File: src/rtl/sync_fifo_level.sv
// Single-clock FIFO with occupancy output, registered almost-full/almost-empty thresholds,
// optional first-word-fall-through read port and sticky overflow/underflow flags.
module sync_fifo_level #(
    parameter int DATA_WIDTH = 8,
    parameter int SIZE_LOG2  = 5,
    parameter int FWFT       = 0,
    parameter int AF_THRESH  = 28,
    parameter int AE_THRESH  = 4
) (
    input  logic                  clk,
    input  logic                  rst,
    input  logic                  p_write_en,
    input  logic [DATA_WIDTH-1:0] p_write_data,
    output logic                  p_write_full,
    output logic                  p_write_almost_full,
    input  logic                  p_read_en,
    output logic [DATA_WIDTH-1:0] p_read_data,
    output logic                  p_read_valid,
    output logic                  p_read_empty,
    output logic                  p_read_almost_empty,
    output logic [SIZE_LOG2:0]    p_level,
    output logic                  p_overflow,
    output logic                  p_underflow
);

    localparam int DEPTH = 2 ** SIZE_LOG2;
    localparam int PW    = SIZE_LOG2 + 1;
    localparam logic [PW-1:0] DEPTH_L = PW'(DEPTH);
    localparam logic [PW-1:0] AF_L    = PW'(AF_THRESH);
    localparam logic [PW-1:0] AE_L    = PW'(AE_THRESH);

    if ((AF_THRESH < 1) || (AF_THRESH > DEPTH)) begin : g_bad_af
        $error("sync_fifo_level: AF_THRESH out of range 1..DEPTH");
    end
    if ((AE_THRESH < 0) || (AE_THRESH > DEPTH - 1)) begin : g_bad_ae
        $error("sync_fifo_level: AE_THRESH out of range 0..DEPTH-1");
    end

    logic [DATA_WIDTH-1:0] mem_r [DEPTH];
    logic [PW-1:0]         wptr_r;
    logic [PW-1:0]         rptr_r;
    logic [PW-1:0]         level_r;
    logic [PW-1:0]         level_next_s;
    logic                  full_r;
    logic                  empty_r;
    logic                  af_r;
    logic                  ae_r;
    logic                  ovf_r;
    logic                  unf_r;
    logic                  wr_acc_s;
    logic                  rd_acc_s;

    // Request acceptance and next occupancy; flags below are registered from level_next_s
    always_comb begin
        wr_acc_s     = p_write_en && !full_r;
        rd_acc_s     = p_read_en && !empty_r;
        level_next_s = level_r;
        case ({wr_acc_s, rd_acc_s})
            2'b10:   level_next_s = level_r + PW'(1);
            2'b01:   level_next_s = level_r - PW'(1);
            default: level_next_s = level_r;
        endcase
    end

    // Storage array; not cleared by reset, writes suppressed while reset is asserted
    always_ff @(posedge clk) begin
        if (wr_acc_s && !rst) begin
            mem_r[wptr_r[SIZE_LOG2-1:0]] <= p_write_data;
        end
    end

    // Pointers, level, threshold flags and sticky error flags
    always_ff @(posedge clk) begin
        if (rst) begin
            wptr_r  <= {PW{1'b0}};
            rptr_r  <= {PW{1'b0}};
            level_r <= {PW{1'b0}};
            full_r  <= 1'b0;
            empty_r <= 1'b1;
            af_r    <= 1'b0;
            ae_r    <= 1'b1;
            ovf_r   <= 1'b0;
            unf_r   <= 1'b0;
        end else begin
            if (wr_acc_s) wptr_r <= wptr_r + PW'(1);
            if (rd_acc_s) rptr_r <= rptr_r + PW'(1);
            level_r <= level_next_s;
            full_r  <= (level_next_s == DEPTH_L);
            empty_r <= (level_next_s == {PW{1'b0}});
            af_r    <= (level_next_s >= AF_L);
            ae_r    <= (level_next_s <= AE_L);
            if (p_write_en && full_r) ovf_r <= 1'b1;
            if (p_read_en && empty_r) unf_r <= 1'b1;
        end
    end

    if (FWFT != 0) begin : g_fwft
        // Head word shown directly; forced to zero while empty so reset presents zero data
        assign p_read_data  = empty_r ? {DATA_WIDTH{1'b0}} : mem_r[rptr_r[SIZE_LOG2-1:0]];
        assign p_read_valid = !empty_r;
    end else begin : g_reg
        logic [DATA_WIDTH-1:0] rdata_r;
        logic                  rvalid_r;

        // Registered read port: data one cycle after an accepted read, held otherwise
        always_ff @(posedge clk) begin
            if (rst) begin
                rdata_r  <= {DATA_WIDTH{1'b0}};
                rvalid_r <= 1'b0;
            end else begin
                rvalid_r <= rd_acc_s;
                if (rd_acc_s) rdata_r <= mem_r[rptr_r[SIZE_LOG2-1:0]];
            end
        end

        assign p_read_data  = rdata_r;
        assign p_read_valid = rvalid_r;
    end

    assign p_write_full        = full_r;
    assign p_write_almost_full = af_r;
    assign p_read_empty        = empty_r;
    assign p_read_almost_empty = ae_r;
    assign p_level             = level_r;
    assign p_overflow          = ovf_r;
    assign p_underflow         = unf_r;

endmodule
File: config.mk
export PLATFORM = ihp-sg13g2
export DESIGN_NAME = sync_fifo_level
export DESIGN_NICKNAME = d
export VERILOG_FILES = /design/src/rtl/sync_fifo_level.sv
export SDC_FILE = /design/constraint.sdc
export NUM_CORES = 1
export LEC_CHECK = 0
export BUFFER_PORTS_ARGS = -buffer_cell sg13g2_buf_2
export CAP_MARGIN = 20
export CELL_PAD_IN_SITES_DETAIL_PLACEMENT = 1
export CELL_PAD_IN_SITES_GLOBAL_PLACEMENT = 2
export CORE_ASPECT_RATIO = 1.25
export CORE_MARGIN = 18
export CORE_UTILIZATION = 42
export DETAILED_ROUTE_END_ITERATION = 10
export PLACE_DENSITY = 0.77
export SLEW_MARGIN = 20
export SYNTH_ARGS = -nofsm -noshare
export SYNTH_HDL_FRONTEND = slang
export SYNTH_SLANG_ARGS = --single-unit
export TNS_END_PERCENT = 20
File: constraint.sdc
create_clock -name clk -period 1.4 [get_ports clk]
set_input_delay 0.14 -clock clk [delete_from_list [all_inputs] [get_ports clk]]
set_output_delay 0.14 -clock clk [all_outputs]
set_load 0.05 [all_outputs]
==> results_dict.tcl, run 1 <==
set metrics [dict create \
    p_leak_nw 1838 \
    tightest_slew_ns 0.3121 \
    antenna_cells 0 \
    synth_area_leaders "dfrbpq_1, mux2_1, mux4_1" \
    grtUsageTotal_pct 8.399 \
    dr.pass1.iters 4 \
    period_minus_slack_ns 1.374 \
    cts_root_buf "buf_8" \
    max-vdd-ir-drop_uv 7617 \
    final_common_cell "tiehi" \
    antenna_found_initial 0 \
    final_antenna_net_count 0 \
    synth_top_area_cell "dfrbpq_1" \
    gr-total-overflow 0 \
    hold_viol 0 \
    stdcell_area_um2 29840 \
    p_sw_mw 3.847 \
    dr_wl_metal3_um 21060 \
    initial_core_util_pct 42.38 \
    core_area_um2 57840 \
    max-cap-violations 0 \
    finalCritPeriodShare_pct 98.14 \
    max_slew_margin_pct 87.55 \
    grt_pass1_vias 9324 \
    portBuffers 32 \
    tns_ns 0 \
    num_vias 8272 \
    drt-initial-drc-count 352 \
    path_max_fanout 8 \
    slew_violations 0 \
    drc 0 \
    dp_slack_ns -0.1300 \
    cp-end-kind "flip-flop" \
    dp.cells 1335 \
    die_width_um 252.1 \
    cts.sinks 287 \
    row_count 71 \
    hp-class "input pin to flip-flop" \
    cp-start-kind "flip-flop" \
    yosysTopAreaCellShare_pct 57.36 \
    htreeDepth 3 \
    power_mw 21.79 \
    ioPinCount 33 \
    die_h_um 306.1 \
    tapCellCount 0 \
    finClkSkew_ns 0.009794 \
    place_hpwl_um 35990 \
    status "finished clean" \
    ys_ff_latch 287 \
    wire_per_inst_um 35.04 \
    grt_pass1_wl_um 72940 \
    insertion_delay_ns 0.31 \
    tritoncts "built" \
    seq_area_frac_synth_pct 57.36 \
    cts_buffer_depth 3 \
    synthFlopType "dfrbpq_1" \
    path_clk_slew_ns 0.03 \
    syn_avg_cell_area_um2 25.12 \
    numCtsBuffers 45 \
    netlist_instances 976 \
    dpl_cell_area_um2 27630 \
    crit_required_ns 1.59 \
    viasPerCell 5.947 \
    nets 1400 \
    syn2layout_area_growth_pct 21.72 \
    intPower_mw 17.94 \
    arrival_ns 1.56 \
    combPwrFrac_pct 12.3 \
    syn_area_um2 24510 \
    pwr-share-seq_pct 55.4 \
    fanout_violations 0 \
    synth_cell_types 33 \
    p_sw_share_pct 17.66 \
    gp_congestion 0.4673 \
    critPathKind "flip-flop to flip-flop" \
    wl_metal2_um 27420 \
    max_freq_ghz 0.7279 \
    rsz0062_at_grt "true" \
    mostFrequentLayoutCells "tiehi, dfrbpq_1, mux2_1" \
    finalWirelength_um 48750 \
    fp.dieArea_um2 77160 \
    finalSetupViolCount 0 \
    stdcell_count 1391 \
    clkPwrFrac_pct 32.3 \
    yosysWarnings 1 \
    drive_above_1_share_pct 12.08 \
    p_per_area_nw_per_um2 730.1 \
    grt_max_degree 9 \
    setup_slack_ns 0.02609 \
    metal4WireLength_um 267 \
]
## power by group through the flow
stage	registers (mW)	logic, mW	clock network [mW]
after floorplan	12.2	1.82	0
after global placement	12.1	2.59	0
after detailed placement	12.2	2.62	0
after CTS	12.1	2.65	7.14
after global routing	12.1	2.87	7.43
final	12.1	2.68	7.04
## state kept, by name (all words and copies together) (netlist names)
register / cells
p_write_full: 1
p_underflow: 1
p_read_empty: 1
p_write_almost_full: 1
p_level: 6
p_read_data: 8
rptr_r: 5
p_read_valid: 1
p_overflow: 1
p_read_almost_empty: 1
mem_r: 256
wptr_r: 5
## cells in the mapped netlist (12+ instances only)
library cell and n:
dfrbpq_1 287, mux2_1 269, mux4_1 60, buf_1 59, nor2_1 49, buf_2 42, o21ai_1 35, nand2_1 26
nand3_1 16, nor3_1 16, a21oi_1 14, nand2b_1 14, inv_1 12, xnor2_1 12
## final timing paths
path / startpoint / endpoint / slack (ns) / cells past startpoint
worst min register to register: p_overflow / p_overflow / 0.30 / 2
worst max-delay path: rptr_r[0] / p_read_data[6] / 0.03 / 7
worst min-delay path: p_write_en / p_overflow / 0.05 / 3
worst max register to register: rptr_r[0] / p_read_data[6] / 0.03 / 7
## per-layer routing
layer / global-route usage, % / vias up / part of all wire, %
Metal1: - / 4335 / -
Metal2: 21.56 / 3866 / 56
Metal3: 13.00 / 71 / 43
Metal4: 0 / 0 / 0.55
Metal5: 0 / - / 0
## cell families (layout without fill, tap and decap cells)
kind of cell,Yosys count,count (layout),synth area share (%)
and+or+nand+nor,155,155,5.433
xor gates and xnor gates,17,17,1.007
other,1,287,0.02961
DFF,287,287,57.36
muxes,330,330,29.32
AOI/OAI and AO/OA,65,65,2.664
buffers and inverters,121,250,4.190
## metrics by stage
stage          util, %  hold WS (ns)
5_1_grt          51.59      0.009676
6_report         51.59       0.05317
3_3_place_gp     47.77        0.2887
4_1_cts          51.39       0.01197
3_5_place_dp     47.77        0.2908
2_1_floorplan        -        0.2304
## area by class of cell
cell class / instances / area (um^2)
inverter: 12 / 65.32
clock buffer: 49 / 2027
fill: 3456 / 28000
tie: 287 / 2083
timing repair buffer: 188 / 2136
multi-input combinational: 567 / 9458
sequential: 287 / 14060
clock inverter: 1 / 5.443
## repair_timing
item	4_1_cts	5_1_grt
hold buffers	1	0
pin swaps	2	3
setup buffers	0	5
gates resized for setup	10	16
gates cloned	0	0
hold endpoints to repair	2	0
endpoints found under the setup margin	7	109
## critical path, cell delays in order, from the launching register on
cell and delay (ns):
dfrbpq_2 0.20, buf_8 0.09, buf_8 0.11, buf_8 0.09, mux4_1 0.23, mux4_1 0.24, nor3_1 0.19, nor4_1 0.09
Note: power is estimated with default switching activity, not from simulation.
==> run 2: changes to the inputs <==
--- a/config.mk
+++ b/config.mk
@@ -10,7 +10,7 @@
 export CELL_PAD_IN_SITES_DETAIL_PLACEMENT = 1
 export CELL_PAD_IN_SITES_GLOBAL_PLACEMENT = 2
 export CORE_ASPECT_RATIO = 1.25
-export CORE_MARGIN = 18
+export CORE_MARGIN = 20
 export CORE_UTILIZATION = 42
 export DETAILED_ROUTE_END_ITERATION = 10
 export PLACE_DENSITY = 0.77
==> run 2 against run 1 <==
Combinational power up 4%; power increased by 0.53%; die area up 2.9%; wire length rose by 0.95%; final cell count rose by 0.72%; first-iteration DRC count is 17% lower; final area increased by 0.48%; clock-buffer cell count unchanged; clock skew is essentially flat; register-to-register slack barely moved; sequential share of layout area is 0.22 points lower; largest power group unchanged; highest routed layer unchanged.
==> results_dict.tcl, run 2 (same netlist as run 1, synthesis figures left out) <==
set metrics [dict create \
    status "finished clean" \
    cp-end-kind "flip-flop" \
    tritoncts "built" \
    final_common_cell "tiehi" \
    period_minus_slack_ns 1.368 \
    critPathKind "flip-flop to flip-flop" \
    final_antenna_net_count 0 \
    fp.dieArea_um2 79410 \
    p_leak_nw 1786 \
    max-cap-violations 0 \
    crit_required_ns 1.59 \
    tapCellCount 0 \
    insertion_delay_ns 0.31 \
    hold_depth 3 \
    power_mw 21.90 \
    ioPinCount 33 \
    antenna_found_initial 0 \
    cp-start-kind "flip-flop" \
    finalWirelength_um 49210 \
    fanout_violations 0 \
    die_width_um 256.1 \
    path_max_fanout 4 \
    fillerInstances 3361 \
    core_area_um2 57030 \
    p_per_area_nw_per_um2 730.5 \
    slew_violations 0 \
    tightest_slew_ns 0.3133 \
    multi_input_area_um2 9471 \
    grt_pass1_vias 9277 \
    finalSetupViolCount 0 \
    die_h_um 310.1 \
    gr-total-overflow 0 \
    initial_core_util_pct 42.98 \
    numCtsBuffers 45 \
    grt_max_degree 9 \
    r2r_slack_ns 0.03 \
    antenna_cells 0 \
    cts_root_buf "buf_8" \
    rsz0062_at_grt "true" \
    path_clk_slew_ns 0.03 \
    rr_worst_depth 8 \
    dr.pass1.iters 4 \
    cts_buffer_depth 3 \
    num_vias 8251 \
    max_freq_ghz 0.7312 \
    fin_util_pct 52.57 \
    drc 0 \
    max-vdd-ir-drop_uv 5335 \
    dp.cells 1334 \
    tns_ns 0 \
    stdcell_count 1401 \
    path_cells "buf_8, buf_8, buf_16, mux4_1, nor3_1, or4_1, o21ai_1, a21o_1" \
    finClkSkew_ns 0.009859 \
    grt_pass1_wl_um 72600 \
    largest_register_ffs 256 \
    regArea_um2 14070 \
    row_count 70 \
    dpl_cell_area_um2 27570 \
    grtUsageTotal_pct 8.153 \
    drive_above_1_share_pct 12.42 \
    hold_viol 0 \
    portBuffers 32 \
    cpPeakStageDelay_ns 0.23 \
    stdcell_area_um2 29980 \
    mostFrequentLayoutCells "tiehi, dfrbpq_1, mux2_1" \
    arrival_ns 1.56 \
    nets 1410 \
    cts.sinks 287 \
    hp-class "input pin to flip-flop" \
    finalCritPeriodShare_pct 97.69 \
    gp_congestion 0.4808 \
    place_hpwl_um 36330 \
    viasPerCell 5.889 \
    max_slew_margin_pct 87.50 \
    htreeDepth 3 \
    wire_per_inst_um 35.12 \
    drt-initial-drc-count 291 \
    critPathSlowestCell "mux4_1" \
    crit_top_cell "buf_8" \
    syn2layout_area_growth_pct 22.31 \
]
run 2: worst max-delay path: cells and delay by family (launching register included):
kind,cells,cell delay (ns)
AOI/OAI and AO/OA,2,0.18
buffers and inverters,3,0.24
DFF,1,0.22
muxes,1,0.23
and+or+nand+nor,2,0.36
run 2: what timing repair did:
action	in CTS	in global routing
hold buffers	2	0
setup buffers	2	14
endpoints found under the hold margin	2	0
pin swaps	1	12
setup endpoints to repair	5	68
resized for setup	5	26
run 2: final cells by class:
| type | count | area share [%] |
|---|---|---|
| clock buffers | 49 | 6.760 |
| flip-flops and latches | 287 | 46.91 |
| multi-input cells | 567 | 31.59 |
| clock inverters | 1 | 0.01816 |
| inverters | 12 | 0.2179 |
| repair buffers | 198 | 7.553 |
| tie cells | 287 | 6.947 |
run 2: through the flow:
step | setup WS [ns] | hold WS [ns]
after floorplan | 0.1009 | 0.2304
after global placement | -0.1582 | 0.2754
after detailed placement | -0.1282 | 0.2759
after CTS | 0.002529 | 0.006209
after global routing | -0.04252 | 0.007205
final | 0.03236 | 0.03423
run 2: final timing paths:
check,startpoint,to
worst max-delay path,rptr_r[0],p_read_data[3]
worst min-delay path,p_read_en,p_underflow
worst max register to register,rptr_r[0],p_read_data[3]
worst min register to register,p_overflow,p_overflow
run 2: power breakdown:
part | internal (mW) | switching (mW)
Combinational | 1.57 | 1.22
Clock | 4.61 | 2.43
Sequential | 11.8 | 0.240
run 2: metal layers:
metal	up-vias	track usage (%)	routed length, um
Metal5	-	0	0
Metal1	4362	-	-
Metal2	3824	20.43	27020
Metal3	65	12.85	21310
Metal4	0	0.08095	880
